### src/rtl/regfile_wb_arbiter.sv
// regfile_wb_arbiter: shares the register-file write port between pipeline writeback and a buffered long-latency unit
module regfile_wb_arbiter #(
  parameter int FIFO_DEPTH   = 2,
  parameter int STARVE_LIMIT = 4
) (
  input  logic        i_clk,
  input  logic        i_rst,
  input  logic        i_wb_valid,
  output logic        o_wb_ready,
  input  logic [4:0]  i_wb_rd_addr,
  input  logic [31:0] i_wb_rd_data,
  input  logic        i_lu_valid,
  output logic        o_lu_ready,
  input  logic [4:0]  i_lu_rd_addr,
  input  logic [31:0] i_lu_rd_data,
  input  logic        i_iss_valid,
  input  logic [4:0]  i_iss_rd_addr,
  input  logic [4:0]  i_chk_rs1_addr,
  input  logic [4:0]  i_chk_rs2_addr,
  input  logic [4:0]  i_chk_rd_addr,
  output logic        o_hazard_stall,
  output logic [4:0]  o_rd_addr,
  output logic [31:0] o_rd_data,
  output logic        o_rd_wren
);
  localparam int PW = $clog2(FIFO_DEPTH);
  localparam int CW = $clog2(FIFO_DEPTH + 1);
  localparam int SW = $clog2(STARVE_LIMIT + 1);
  logic [4:0]    fifo_addr [FIFO_DEPTH];
  logic [31:0]   fifo_data [FIFO_DEPTH];
  logic [PW-1:0] wr_ptr, rd_ptr;
  logic [CW-1:0] count;
  logic [SW-1:0] starve_cnt;
  logic [31:0]   busy, busy_nxt;
  logic          empty, full, override, push, wb_grant, fifo_grant;
  logic [4:0]    head_addr, g_addr;
  logic [31:0]   head_data, g_data;
  assign empty      = count == '0;
  assign full       = count == CW'(FIFO_DEPTH);
  assign override   = !empty && starve_cnt == SW'(STARVE_LIMIT);
  assign o_wb_ready = !i_rst && !override;
  assign o_lu_ready = !i_rst && !full;
  assign push       = i_lu_valid && o_lu_ready;
  assign wb_grant   = i_wb_valid && o_wb_ready;
  assign fifo_grant = !i_rst && !empty && (override || !i_wb_valid);
  assign head_addr  = fifo_addr[rd_ptr];
  assign head_data  = fifo_data[rd_ptr];
  assign g_addr     = fifo_grant ? head_addr : i_wb_rd_addr;
  assign g_data     = fifo_grant ? head_data : i_wb_rd_data;
  assign o_hazard_stall = !i_rst && (busy[i_chk_rs1_addr] | busy[i_chk_rs2_addr] | busy[i_chk_rd_addr]);
  // set is applied after clear so a same-cycle issue to the retiring register stays busy
  always_comb begin
    busy_nxt = busy;
    if (fifo_grant) busy_nxt[head_addr] = 1'b0;
    if (i_iss_valid) busy_nxt[i_iss_rd_addr] = 1'b1;
    busy_nxt[0] = 1'b0;
  end
  always_ff @(posedge i_clk) begin
    if (push) begin
      fifo_addr[wr_ptr] <= i_lu_rd_addr;
      fifo_data[wr_ptr] <= i_lu_rd_data;
    end
  end
  always_ff @(posedge i_clk) begin
    if (i_rst) begin
      wr_ptr     <= '0;
      rd_ptr     <= '0;
      count      <= '0;
      starve_cnt <= '0;
      busy       <= '0;
      o_rd_addr  <= '0;
      o_rd_data  <= '0;
      o_rd_wren  <= 1'b0;
    end else begin
      if (push) wr_ptr <= wr_ptr + PW'(1);
      if (fifo_grant) rd_ptr <= rd_ptr + PW'(1);
      count <= count + CW'(push) - CW'(fifo_grant);
      starve_cnt <= (fifo_grant || empty) ? '0 :
                    (starve_cnt == SW'(STARVE_LIMIT)) ? starve_cnt : starve_cnt + SW'(1);
      busy <= busy_nxt;
      o_rd_wren <= (fifo_grant || wb_grant) && g_addr != '0;
      if (fifo_grant || wb_grant) begin
        o_rd_addr <= g_addr;
        o_rd_data <= g_data;
      end
    end
  end
endmodule

### config.mk
export PLATFORM = asap7
export DESIGN_NAME = regfile_wb_arbiter
export DESIGN_NICKNAME = d
export VERILOG_FILES = /design/src/rtl/regfile_wb_arbiter.sv
export SDC_FILE = /design/constraint.sdc
export NUM_CORES = 1
export LEC_CHECK = 0
export BUFFER_PORTS_ARGS = -buffer_cell BUFx2_ASAP7_75t_R
export CAP_MARGIN = 20
export CORE_MARGIN = 1.5
export CORE_UTILIZATION = 62
export CORNER = BC
export CTS_CLUSTER_SIZE = 24
export DETAILED_ROUTE_END_ITERATION = 8
export PLACE_DENSITY_LB_ADDON = 0.2
export SETUP_SLACK_MARGIN = 2.0
export SYNTH_ARGS = -nofsm -noshare
export SYNTH_HDL_FRONTEND = slang
export SYNTH_SLANG_ARGS = --single-unit
### constraint.sdc
# times in ps, capacitances in fF
create_clock -name i_clk -period 570 [get_ports i_clk]
set_clock_uncertainty 5 [all_clocks]
set_input_delay 57 -clock i_clk [delete_from_list [all_inputs] [get_ports i_clk]]
set_output_delay 57 -clock i_clk [all_outputs]
set_load 3 [all_outputs]
## Word level (Yosys, flattened, before mapping)

Memory sizes are Yosys's and may differ from the RTL's. A register that Yosys moved wholly into a read port is not among the register bits.
Index checks and enable logic that the tools add are counted.

- Add/subtract/negate cells: 5
- Equal/unequal tests: 2
- $lt $le $gt $ge: 7
- Bitwise gates (word level): 5
- Reductions and logical operators: 22
- Mux-type cells: 20

Operators by type and width:

| cell | number |
|---|---|
| 2-to-1 mux 32 bit | 3 |
| bitwise AND 32 bit | 1 |
| NOT 32 bit | 1 |
| bitwise OR 32 bit | 1 |
| < comparator 5 x 6 -> 1 bit (second input constant) | 5 |
| binary-select mux 1 bit (select 5 bit) | 3 |
| logical AND 1 bit | 11 |
| 2-to-1 mux 1 bit | 11 |
| demux 1 bit (select 5 bit) | 2 |
| greater-or-equal comparator 5 x 1 -> 1 bit (second input constant) | 2 |
| zero test 1 bit | 5 |
| 2-to-1 mux 5 bit | 1 |
| nonzero test 5 bit | 1 |
| adder 3 x 1 -> 3 bit (second input constant) | 1 |
| == test 3 bit (second input constant) | 1 |
| logical OR 1 bit | 3 |
| adder 1 bit (second input constant) | 2 |
| adder 2 x 1 -> 2 bit | 1 |
| == test 2 bit (second input constant) | 1 |
| zero test 2 bit | 1 |
| bitwise OR 1 bit | 2 |
| OR reduction 2 bit | 1 |
| subtractor 2 x 1 -> 2 bit | 1 |

- Logic and storage cells: 72
- Output and inout bits: 41
- Memories kept: 2
- Input bits: 99
- Bits in registers: 77
- Bits in writable memories: 74

Memory list:

| memory | words | bits a word | read ports | clocked after memory_dff | wr ports | RTL line | text |
|---|---|---|---|---|---|---|---|
| fifo_data | 2 | 32 | 1 | 1 | 1 | 30 | `logic [31:0] fifo_data [FIFO_DEPTH];` |
| fifo_addr | 2 | 5 | 1 | 1 | 1 | 29 | `logic [4:0] fifo_addr [FIFO_DEPTH];` |

## Longest topological paths before layout

Gate-level depths: netlist of the first run.

- Word-level depth: 9
- Mapped depth: 9
- Gate-level depth less buffers: 6

## Worst setup path after synthesis of the first run

Ideal clock, no wire load.

- Path type: input-to-output
- Start: in i_chk_rs1_addr[1]
- End: out o_hazard_stall
- Path slack: 307.0 ps
- Data required time: 508.0 ps
- Data arrival time: 201.0 ps
- Stages on the path: 7
- Path buffers: 2
- Cells stage by stage: BUFx4f > BUFx4f > OA21x2 > AO32x1 > OA211x2 > OR4x1 > OA31x2

- Longest elaborated chain between the ends: 5

RTL lines:

| what | RTL line | text |
|---|---|---|
| start, declared | 18 | `input logic [4:0] i_chk_rs1_addr,` |
| binary-select mux 1 bit (select 5 bit) | 50 | `assign o_hazard_stall = !i_rst && (busy[i_chk_rs1_addr] \| busy[i_chk_rs2_addr] \| busy[i_chk_rd_addr]);` |
| 2-to-1 mux 1 bit (implied by the code) | 50 |  |
| bitwise OR 1 bit (2 in series) | 50 |  |
| logical AND 1 bit | 50 |  |
| end, declared | 21 | `output logic o_hazard_stall,` |

No other way between the ends. The select of a mux whose other input is x is not followed.

## Final worst setup path of the first run

- Start: reg busy[3]
- End: out o_hazard_stall

- Longest elaborated chain between the ends: 5
- Elaborated cells on any way between the ends: 9
- Classes of those cells: mux: 6; bitwise: 2; reduce/logical: 1

RTL lines:

| what | RTL line | text |
|---|---|---|
| start, declared | 34 | `logic [31:0] busy, busy_nxt;` |
| start signal, assigned | 80 | `busy <= busy_nxt;` |
| binary-select mux 1 bit (select 5 bit) | 50 |  |
| 2-to-1 mux 1 bit (implied by the code) | 50 |  |
| bitwise OR 1 bit | 50 |  |
| bitwise OR 1 bit * | 50 |  |
| logical AND 1 bit * | 50 |  |

Every way passes the cells marked *; elsewhere a longest branch is shown, timed or not. The select of a mux whose other input is x is not followed.

==> results of run 1 <==
flip-flops by register name, indices dropped and copies added, names as in the netlist, named ones only:
signal	flops
busy	31
count	2
fifo_addr	10
fifo_data	64
o_rd_addr	5
o_rd_data	32
o_rd_wren	1
rd_ptr	1
starve_cnt	3
wr_ptr	1
layer usage:
layer | vias to the layer above | routed length (µm) | GRT usage
M1 | 3502 | - | -
M2 | 4523 | 936 | 0.2347
M3 | 488 | 1067 | 0.1895
M4 | 73 | 229 | 0.03407
M5 | 0 | 75 | 0.02805
M6 | 0 | 0 | 0
M7 | - | 0 | 0
cells in the final DEF (no fill, tap or decap), types with 2 or more instances in the layout:
cell	count
BUFx10	16
INVx5	3
INVx2	2
INVx1	118
AND3x1	29
BUFx2	157
OR4x1	9
INVx8	2
AO32x1	3
CKINVDCx5p33	3
OR2x2	10
AO21x1	114
OA211x2	103
DFFHQNx1	151
INVx6	3
NAND2x1	99
INVx3	2
NOR2x1	78
AOI211x1	6
AND2x2	53
AND2x4	2
OA21x2	14
AND4x1	7
BUFx3	2
OR3x1	60
XNOR2x2	3
AOI21x1	38
critical path, cell delays in order (launching register included):
cell and delay [ps]:
DFFHQNx1 50, NAND2x1 8, OA211x2 28, OR3x1 21, AND5x1 19, OR4x1 27
OA31x2 17, BUFx2 17
final cells by class:
type | count | share of cell area
Multi-Input combinational cell | 636 | 0.4651
Sequential cell | 151 | 0.3325
Timing Repair Buffer | 162 | 0.09302
Inverter | 121 | 0.04051
Clock buffer | 18 | 0.02873
Tap cell | 100 | 0.02202
Clock inverter | 14 | 0.01816
power by group:
part           internal (mW)  leakage (nW)  switching (mW)
clock                  0.210          4.96           0.189
combinational          0.184          56.3           0.170
sequential             0.543          23.9          0.0634
timing repair:
action | CTS | global route
gates resized for setup | 0 | 0
endpoints found under the hold margin | 0 | 32
hold buffers | 0 | 18
path summary, 6_finish.rpt:
| path | from | end |
|---|---|---|
| max reg2reg | count[0] | fifo_data[1][26] |
| max | busy[3] | o_hazard_stall |
| min reg2reg | o_rd_addr[2] | o_rd_addr[2] |
| min | i_lu_rd_data[11] | fifo_data[0][11] |
metrics by stage:
stage	power, mW	util	cells	cell area [µm²]	hold slack [ps]
5_1_grt	1.398	0.7153	1202	132.4	0.3016
6_report	1.360	0.7153	1202	132.4	2.015
4_1_cts	1.360	0.7065	1183	130.8	0.3052
2_1_floorplan	0.9137	-	969	116.9	33.99
3_3_place_gp	0.9646	0.6717	1150	124.4	35.28
3_5_place_dp	0.9684	0.6729	1151	124.6	35.28
kinds of logic after synthesis:
logic type	after synthesis	share of synthesized area
xor+xnor	4	0.005486
simple gates	350	0.2661
flops	151	0.3766
compound gates	282	0.2551
buf+inv	182	0.09676
==> summary.md, run 1 <==
| Metric | Value |
|---|---|
| Status | `finished clean` |
| WHS Path Cells | `2` |
| Worst-path fanout max | `4` |
| Synth Area per Inst | `0.1207 µm²` |
| CTS H-tree lvls | `4` |
| Row count | `50` |
| Place WS | `247.8 ps` |
| Area contributors post-synth | `DFFHQNx1 38%, OA211x2 10%, AO21x1 8.5%, NAND2x1 7.4%, NOR2x1 5.8%` |
| Placer congestion estimate | `0.5611` |
| Count leader, synth | `DFFHQNx1` |
| # setup viols final | `0` |
| Largest buffer count on any clock path | `2` |
| Leading cell types by count after synthesis | `151 x DFFHQNx1, 118 x INVx1, 114 x AO21x1` |
| Syn_nets | `1,068` |
| First DRT Iteration DRCs | `246` |
| Starting Density | `0.6315` |
| Die Ht | `between 15 and 20 µm` |
| Multi-input gate area | `61.60 µm²` |
| Power Density | `10,270 mW/mm²` |
| IO Count | `140` |
| Final Hold Viols | `0` |
| Global-route wire length before repair | `roughly 3700 µm` |
| Reg clk slew, reported paths | `14 ps` |
| Antenna Nets Post-Route | `0` |
| Worst r2r path cells | `6` |
| # DRC | `0` |
| Fin Setup TNS | `0 ps` |
| TritonCTS clock tree | `built` |
| Static leakage | `85.16 nW` |
| Setup crit end kind | `output pin` |
| Tcrit/Tclk final | `0.5529` |
| Worst EP required | `between 500 and 600 ps` |
| Ys async rst share | `0` |
| Setup Crit Path Kind | `reg -> out` |
| Post-Syn Area | `116.9 µm²` |
| Final Max Tran Viols | `0` |
| Flop2flop setup slack | `309 ps` |
| Die X | `16.73 µm` |
| Die ar. | `280.0 µm²` |
| Cts bufs inserted | `17` |
| Wire per inst | `1.921 µm` |
| Core Box Area | `185.2 µm²` |
| Fillers | `between 1,000 and 1,500` |
| Later-pin clock latency in the skew report | `65 ps` |
| Fin worst setup slack | `254.8 ps` |
| Register area share after synthesis | `0.3766` |
| Final min period | `~320 ps` |
| Seq. cell area | `approximately 44 µm²` |
| Unique masters post-synth | `32` |
| Vias in the first global route | `between 7,000 and 8,000` |
| Hold crit path type | `in -> reg` |
| Startpoint Class | `flip-flop` |
| CTS root buf | `BUFx4` |
| Gr ovfl total | `0` |
| RSZ-0062 raised after global routing | `no` |
| YS warnings | `1` |
| WL final | `2309 µm` |
| Critical Path AT | `around 250 ps` |
| # diodes | `0` |
| Synth top area share | `0.3766` |
| Vias | `8,586` |
| Count of max-cap constraint violations | `0` |
| Fin nets | `1,188` |
| Largest net degree at the start of global routing | `76` |
| Normalized max-slew margin | `0.4000` |
| Fmax achieved | `around 3.2 GHz` |
| Clock sink count | `151` |
| DPL Wire Length | `1658 µm` |
| Area Growth Syn to Fin | `13.27%` |
| Flops & latches, synth | `roughly 150` |
| Ys flop type | `DFFHQNx1` |
| Cells after Synth | `969` |
| Total GRT Usage | `0.09956` |
| Number of vias per cell | `7.143` |
| Synth area leader | `DFFHQNx1` |
| Post-CTS setup buffer count | `0` |
| PortBufs | `139` |
| Detailed Routing Iterations Pass 1 | `4` |
| VDD IR max | `3.960 mV` |
| Fraction of layout cells with a size suffix above 1 | `0.3512` |
| Slew @ Worst Pin | `around 190 ps` |
Note: power is estimated with default switching activity, not from simulation.
==> run 2, diff against run 1 <==
--- a/config.mk
+++ b/config.mk
@@ -5,10 +5,11 @@
 export SDC_FILE = /design/constraint.sdc
 export NUM_CORES = 1
 export LEC_CHECK = 0
+export ABC_AREA = 1
 export BUFFER_PORTS_ARGS = -buffer_cell BUFx2_ASAP7_75t_R
 export CAP_MARGIN = 20
 export CORE_MARGIN = 1.5
-export CORE_UTILIZATION = 62
+export CORE_UTILIZATION = 53
 export CORNER = BC
 export CTS_CLUSTER_SIZE = 24
 export DETAILED_ROUTE_END_ITERATION = 8
==> constraint.sdc (replaced) <==
# times in ps, capacitances in fF
create_clock -name i_clk -period 270 [get_ports i_clk]
set_clock_uncertainty 5 [all_clocks]
set_input_delay 27 -clock i_clk [delete_from_list [all_inputs] [get_ports i_clk]]
set_output_delay 27 -clock i_clk [all_outputs]
set_load 3 [all_outputs]
==> run 2 against run 1 <==
Against the previous run:
- final cell count grew 23%
- flip-flop and latch count unchanged
- global-route usage rose by 0.18 points
- sequential power grew 91%
- design area grew 18%
- die area grew 19%
- via count is 16% higher
- register-to-register slack got worse by 290 ps
- synthesized area grew 5.6%
- first-iteration DRC count is 13% lower
- non-clock buffer count increased by 193
==> summary.md, run 2 <==
| Metric | Value |
|---|---|
| Status | `finished clean` |
| Fin nets | `1,456 (+23%)` |
| Ys async rst share | `0 (unchanged)` |
| Worst-path fanout max | `3 (-1)` |
| Post-Syn Area | `123.5 µm² (+5.6%)` |
| Worst r2r path cells | `7 (+1)` |
| Setup Crit Path Kind | `reg -> out` |
| Syn_nets | `1,150 (+7.7%)` |
| Starting Density | `0.5364 (-0.09515)` |
| Largest buffer count on any clock path | `2 (unchanged)` |
| Number of vias per cell | `6.692 (-6.3%)` |
| Detailed Routing Iterations Pass 1 | `4 (unchanged)` |
| Static leakage | `94.87 nW (+11%)` |
| Worst EP required | `238 ps (-270 ps)` |
| WL final | `2829 µm (+23%)` |
| First DRT Iteration DRCs | `214 (-13%)` |
| Count of max-cap constraint violations | `0 (unchanged)` |
| Max reg flops | `64 (unchanged)` |
| Hold crit path type | `in -> reg` |
| Antenna Nets Post-Route | `0 (unchanged)` |
| Most common cell after layout, fill and taps aside | `BUFx2` |
| Final min period | `260.4 ps` |
| Synth top area share | `0.3566 (-0.02001)` |
| Largest net degree at the start of global routing | `67 (-12%)` |
| Flop2flop setup slack | `21 ps (-288 ps)` |
| Launch point of the worst reg-to-reg path | `starve_cnt[0]` |
| RSZ-0062 raised after global routing | `no` |
| Row count | `56 (+12%)` |
| Routing usage on M2 | `0.2190 (-0.01567)` |
| Largest registers | `fifo_data: 64 flops, o_rd_data: 32 flops, busy: 31 flops` |
| Area Growth Syn to Fin | `26.03%` |
| CTS H-tree lvls | `4 (unchanged)` |
| GR Layer Usage M3 | `0.2157 (+0.02616)` |
| Core Box Area | `230.2 µm² (+24%)` |
| Hold WS | `2.754 ps (+0.7390 ps)` |
| Final Max Tran Viols | `0 (unchanged)` |
| Placer congestion estimate | `0.5856 (+4.4%)` |
| Count leader, synth | `NAND2x1` |
| Fraction of layout cells with a size suffix above 1 | `0.3810 (+0.02984)` |
| WHS Path Cells | `5 (+3)` |
| PortBufs | `139 (unchanged)` |
| Startpoint Class | `flip-flop` |
| Critical Path AT | `228 ps (-25 ps)` |
| Die ar. | `333.6 µm² (+19%)` |
| Final Hold Viols | `0 (unchanged)` |
| Fillers | `1,231 (+20%)` |
| Gr ovfl total | `0 (unchanged)` |
| Most flops, register | `fifo_data` |
| Wire per inst | `1.909 µm (-0.63%)` |
| Fmax achieved | `3.840 GHz` |
| GR peak layer | `M2` |
| Hold_sp | `i_lu_rd_data[13]` |
| Most frequent cells in the layout | `331 x BUFx2, 193 x NAND2x1, 149 x DFFHQNx1` |
| Fin Setup TNS | `0 ps (unchanged)` |
| Total GRT Usage | `0.1014 (+0.001817)` |
| Unique masters post-synth | `22 (-31%)` |
| Leading cell types by count after synthesis | `193 x NAND2x1, 151 x DFFHQNx1, 133 x INVx1` |
| Area contributors post-synth | `DFFHQNx1 36%, NAND2x1 14%, AOI21x1 10%, AO21x1 8.9%, OA21x2 8.3%` |
| Later-pin clock latency in the skew report | `66 ps (about the same)` |
| YS warnings | `1 (unchanged)` |
| # setup viols final | `0 (unchanged)` |
| # diodes | `0 (unchanged)` |
| Power Total | `2.930 mW (+120%)` |
| # DRC | `0 (unchanged)` |
| VDD IR max | `8.547 mV (+120%)` |
| WHS Endpoint | `fifo_data[0][13]` |
| Die Ht | `18.26 µm (+9.1%)` |
| Ys flop type | `DFFHQNx1` |
| Synth Area per Inst | `0.1175 µm² (-2.6%)` |
| IO Count | `140 (unchanged)` |
| Cts bufs inserted | `17 (unchanged)` |
| FF-to-FF End | `o_rd_data[9]` |
| Vias in the first global route | `9,520 (+24%)` |
| Vias | `9,917 (+16%)` |
| Global-route wire length before repair | `4533 µm (+22%)` |
| Reg clk slew, reported paths | `20 ps (+6 ps)` |
| Grt M4 use | `0.02655 (-0.007522)` |
| Tcrit/Tclk final | `0.9645` |
| Die X | `18.26 µm (+9.1%)` |
| Cells after Synth | `1,051 (+8.5%)` |
| TritonCTS clock tree | `built` |
| CTS root buf | `BUFx4` |
| Setup crit end kind | `output pin` |
| DPL Wire Length | `1926 µm (+16%)` |
| Clock sink count | `151 (unchanged)` |
| Flops & latches, synth | `151 (unchanged)` |
| Normalized max-slew margin | `0.4299 (+0.02989)` |
| Register area share after synthesis | `0.3566 (-0.02001)` |
| Slew @ Worst Pin | `182.4 ps (-9.566 ps)` |
| Synth area leader | `DFFHQNx1` |
| Power Density | `18,820 mW/mm² (+83%)` |
[run 2: cell types whose count changed after synthesis, sizes merged, moves of 11 or more]
cell / delta
AND2: -47
AND3: +33
AO21: +11
AOI21: +69
INV: +16
NAND2: +95
NOR2: -53
OA21: +87
OA211: -103
OAI21: +58
OR3: -60
[run 2: kinds of logic (layout without fill, tap and decap cells)]
| family | Yosys count | in the layout | share of synthesized area |
|---|---|---|---|
| xor+xnor | 3 | 3 | 0.003896 |
| buf+inv | 205 | 524 | 0.09599 |
| flops | 151 | 151 | 0.3566 |
| compound gates | 394 | 394 | 0.3309 |
| simple gates | 298 | 298 | 0.2126 |
[run 2: worst max path at each step]
stage	startpoint	to	cells after the start
floorplan	i_chk_rs2_addr[0]	o_hazard_stall	10
global placement	starve_cnt[0]	o_rd_data[15]	8
detailed placement	starve_cnt[0]	o_rd_data[21]	8
CTS	busy[4]	o_hazard_stall	9
global route	busy[5]	o_hazard_stall	10
finish	busy[11]	o_hazard_stall	10
[run 2: worst max-delay path, stage by stage, from the launching register on]
cell	delay [ps]
DFFHQNx1	48
BUFx3	18
OA21x2	15
AOI21x1	8
NAND2x1	10
NAND2x1	8
NAND2x1	10
OAI21x1	11
NOR2x1	9
AOI21x1	7
BUFx3	21
[run 2: where the power goes]
part           internal, mW  total (mW)  switching, mW  leakage [nW]
clock network         0.502       0.927          0.425          5.57
registers              1.08        1.16         0.0742          23.7
logic                 0.439       0.846          0.407          65.6
[run 2: per-stage QoR]
| step | instances | instance area [µm²] | setup slack [ps] | utilization |
|---|---|---|---|---|
| after global placement | 1252 | 133.2 | 32.52 | 0.5786 |
| after global routing | 1482 | 155.6 | 1.692 | 0.6760 |
| after floorplan | 1051 | 123.5 | 66.25 | - |
| final | 1482 | 155.6 | 9.585 | 0.6760 |
| after detailed placement | 1252 | 133.2 | 30.54 | 0.5786 |
| after CTS | 1475 | 154.9 | 4.642 | 0.6727 |
[run 2: metal layers]
layer | wire (µm) | up-vias | share of wire
M6 | 0 | 0 | 0
M4 | 225 | 108 | 0.080
M7 | 0 | - | 0
M1 | - | 4031 | -
M2 | 1048 | 5284 | 0.37
M5 | 106 | 0 | 0.037
M3 | 1449 | 494 | 0.51
[run 2: what timing repair did]
action / in CTS / in global routing
pin swaps: 0 / 2
gates resized for setup: 0 / 11
hold buffers: 190 / 2
endpoints found under the hold margin: 133 / 2
endpoints found under the setup margin: 1 / 1
setup buffers: 1 / 5
[run 2: layout make-up]
| cell class | instances | area, µm² | share of cell area |
|---|---|---|---|
| multi-input combinational | 695 | 67.67 | 0.4348 |
| clock buffer | 20 | 4.316 | 0.02773 |
| timing repair buffer | 355 | 26.71 | 0.1716 |
| tap | 112 | 3.266 | 0.02098 |
| sequential | 151 | 44.06 | 0.2831 |
| inverter | 137 | 6.211 | 0.03991 |
| clock inverter | 12 | 3.412 | 0.02192 |
==> run 3, diff against run 2 <==
--- a/config.mk
+++ b/config.mk
@@ -8,11 +8,13 @@
 export ABC_AREA = 1
 export BUFFER_PORTS_ARGS = -buffer_cell BUFx2_ASAP7_75t_R
 export CAP_MARGIN = 20
-export CORE_MARGIN = 1.5
+export CORE_ASPECT_RATIO = 1.4
+export CORE_MARGIN = 0.5
 export CORE_UTILIZATION = 53
 export CORNER = BC
 export CTS_CLUSTER_SIZE = 24
 export DETAILED_ROUTE_END_ITERATION = 8
+export GPL_TIMING_DRIVEN = 0
 export PLACE_DENSITY_LB_ADDON = 0.2
 export SETUP_SLACK_MARGIN = 2.0
 export SYNTH_ARGS = -nofsm -noshare
==> run 3 against run 2 <==
Against the previous run:
- sequential power about the same
- flip-flop and latch count unchanged
- wire length up 1.9%
- combinational power up 1%
- non-clock buffer count up 31
- register-to-register slack better by 20 ps
- worst setup slack better by 3.8 ps
- critical path depth unchanged
- clock-buffer cell count up 7
- clock power down 7.8%
- first-iteration DRC count down 33%
- critical endpoint unchanged
==> summary.md, run 3 (synthesized netlist as in run 2, its figures left out) <==
| Metric | Value |
|---|---|
| Status | `finished clean` |
| Fillers | `1,309 (+6.3%)` |
| Worst path top cell family by delay | `compound AO/OA/AOI/OAI gates` |
| Clock Power Share | `0.298 (-0.019)` |
| IO Count | `140 (unchanged)` |
| GR peak layer | `M3` |
| FF-to-FF End | `o_rd_data[1]` |
| Most flops, register | `fifo_data` |
| Largest registers | `fifo_data: 64 flops, o_rd_data: 32 flops, busy: 31 flops` |
| Tcrit/Tclk final | `0.9503 (-0.01423)` |
| Net switching power | `818.7 µW (-9.6%)` |
| VDD IR max | `6.192 mV (-28%)` |
| Sw Ratio | `0.2853 (-0.02395)` |
| Fin worst setup slack | `13.43 ps (+3.842 ps)` |
| Worst r2r path cells | `9 (+2)` |
| Fraction of layout cells with a size suffix above 1 | `0.3857 (+0.004692)` |
| Largest net degree at the start of global routing | `17 (-75%)` |
| Crit path top cell by count | `AOI21x1` |
| Number of vias per cell | `6.529 (-2.4%)` |
| Cts bufs inserted | `17 (unchanged)` |
| First DRT Iteration DRCs | `144 (-33%)` |
| Hold_sp | `i_wb_rd_data[0]` |
| Row count | `66 (+18%)` |
| Area Growth Syn to Fin | `26.27%` |
| Total GRT Usage | `0.1345 (+0.03316)` |
| Die Ht | `19.06 µm (+4.4%)` |
| Final Hold Viols | `0 (unchanged)` |
| Final Max Tran Viols | `0 (unchanged)` |
| Hold WS | `2.819 ps (+0.06550 ps)` |
| Wire per inst | `1.881 µm (-1.5%)` |
| Normalized max-slew margin | `0.8058 (+0.3759)` |
| Core Box Area | `229.0 µm² (-0.53%)` |
| Slew @ Worst Pin | `62.13 ps (-120.3 ps)` |
| Logic pwr share | `0.299 (+0.010)` |
| Grt M4 use | `0.02729 (+0.0007448)` |
| # setup viols final | `0 (unchanged)` |
| # DRC | `0 (unchanged)` |
| Place WS | `35.20 ps (+4.652 ps)` |
| Power Total | `2.870 mW (-2.0%)` |
| Slowest stage delay, CP | `44 ps (-4 ps)` |
| CP cell instances | `INVx1 -> NAND2x1 -> AOI21x1 -> OAI21x1 -> AOI21x1 -> OAI21x1 -> NAND2x1 -> NOR2x1 -> AOI21x1 -> BUFx2` |
| Most common cell after layout, fill and taps aside | `BUFx2` |
| Seq pwr share | `0.403 (+0.008)` |
| # diodes | `0 (unchanged)` |
| WL final | `2882 µm (+1.9%)` |
| Fin Setup TNS | `0 ps (unchanged)` |
| Gr ovfl total | `0 (unchanged)` |
| Routing usage on M2 | `0.2616 (+0.04260)` |
| WHS Endpoint | `o_rd_data[0]` |
| Hold crit path type | `in -> reg` |
| Setup crit end kind | `output pin` |
| WHS Path Cells | `5 (unchanged)` |
| Worst-path fanout max | `3 (unchanged)` |
| Crit path from | `busy[26]` |
| Vias | `10,002 (+0.86%)` |
| Clock sink count | `151 (unchanged)` |
| Post-CTS setup buffer count | `0 (-1)` |
| Post-route core utilization | `0.6809 (+0.004888)` |
| Startpoint Class | `flip-flop` |
| Critical path buffer and inverter count | `2 (unchanged)` |
| Final instance area | `155.9 µm² (+0.19%)` |
| GR Layer Usage M3 | `0.3151 (+0.09938)` |
| Starting Density | `0.5392 (+0.002866)` |
| Slowest cell on the critical path | `DFFHQNx1` |
| DPL Wire Length | `2121 µm (+10%)` |
| Most frequent cells in the layout | `370 x BUFx2, 193 x NAND2x1, 151 x DFFHQNx1` |
| Global-route wire length before repair | `4533 µm (unchanged)` |
| Placer congestion estimate | `0.6220 (+6.2%)` |
| CTS H-tree lvls | `4 (unchanged)` |
| Vias in the first global route | `9,721 (+2.1%)` |
| Max reg flops | `64 (unchanged)` |
| Launch point of the worst reg-to-reg path | `starve_cnt[0]` |
| Flop2flop setup slack | `41 ps (+20 ps)` |
| Final min period | `256.6 ps (-3.842 ps)` |
| Worst EP required | `238 ps (about the same)` |
| Power Density | `18,410 mW/mm² (-2.2%)` |
| Setup Crit Path Kind | `reg -> out` |
| Largest buffer count on any clock path | `2 (unchanged)` |
| Static leakage | `96.15 nW (+1.4%)` |
| Die ar. | `264.9 µm² (-21%)` |
| Count of max-cap constraint violations | `0 (unchanged)` |
| Antenna Nets Post-Route | `0 (unchanged)` |
| Fin nets | `1,487 (+2.1%)` |
| Final std cells w/o fill | `1,532 (+3.4%)` |
| TritonCTS clock tree | `built` |
| Placed cell areas | `137.0 µm² (+2.8%)` |
| RSZ-0062 raised after global routing | `no` |
| Internal Power | `2.051 mW (+1.4%)` |
| Die X | `13.90 µm (-24%)` |
| CTS root buf | `BUFx4` |
| Reg clk slew, reported paths | `12 ps (-8 ps)` |
| Critical Path AT | `225 ps (-4 ps)` |
| PortBufs | `132 (-5.0%)` |
| Fmax achieved | `3.898 GHz (+1.5%)` |
| Cell count after placement | `1,315 (+5.0%)` |
| Later-pin clock latency in the skew report | `63 ps (-3 ps)` |
| Detailed Routing Iterations Pass 1 | `4 (unchanged)` |
==> run 3: cell types whose count changed in the layout (fill, tap and decap cells not counted), sizes merged <==
cell / before / now
BUF: 375 / 413
CKINVDC: 9 / 0
INV: 140 / 141
==> run 3: worst max-delay path by stage <==
stage,slack [ps],to,cells after the start
floorplan,66,o_hazard_stall,10
global placement,36,o_hazard_stall,11
detailed placement,35,o_hazard_stall,11
CTS,11,o_hazard_stall,9
global route,3,o_hazard_stall,9
finish,13,o_hazard_stall,10
==> run 3: power by group through the flow <==
stage / clock (mW) / sequential [mW] / combinational [mW]
floorplan: 0 / 1.18 / 0.612
CTS: 0.858 / 1.16 / 0.848
detailed placement: 0 / 1.18 / 0.730
global route: 0.883 / 1.16 / 0.891
global placement: 0 / 1.18 / 0.727
finish: 0.855 / 1.16 / 0.857
==> run 3: cell type report <==
class	instances	area (µm²)	area share
buffer	68	5.774	0.03703
clock buffer	27	5.118	0.03282
clock inverter	4	0.2916	0.001870
inverter	137	6.080	0.03899
multi-input combinational	695	67.61	0.4336
sequential	151	44.03	0.2824
tap	132	3.849	0.02468
timing repair buffer	318	23.18	0.1487
==> run 3: worst reg2reg max path: stages (launching register included) <==
cell and delay, ps:
DFFHQNx1 45, AND2x2 19, AO21x1 21, NAND2x2 17
INVx2 13, BUFx3 24, BUFx3 27, OAI21x1 13
AO21x1 22, AOI21x1 10
==> run 3: timing repair <==
| item | in CTS | in global routing |
|---|---|---|
| hold endpoints to repair | 131 | 2 |
| hold buffers | 184 | 2 |
| resized for setup | 0 | 0 |
==> run 3: per-layer routing <==
metal  vias to the layer above  share of wire  routed length, µm
M1                        4092              -                  -
M2                        5281           0.33                953
M3                         498           0.56               1625
M4                         127          0.068                195
M5                           2          0.035                101
M6                           2              0                  0
M7                           -         0.0017                  5
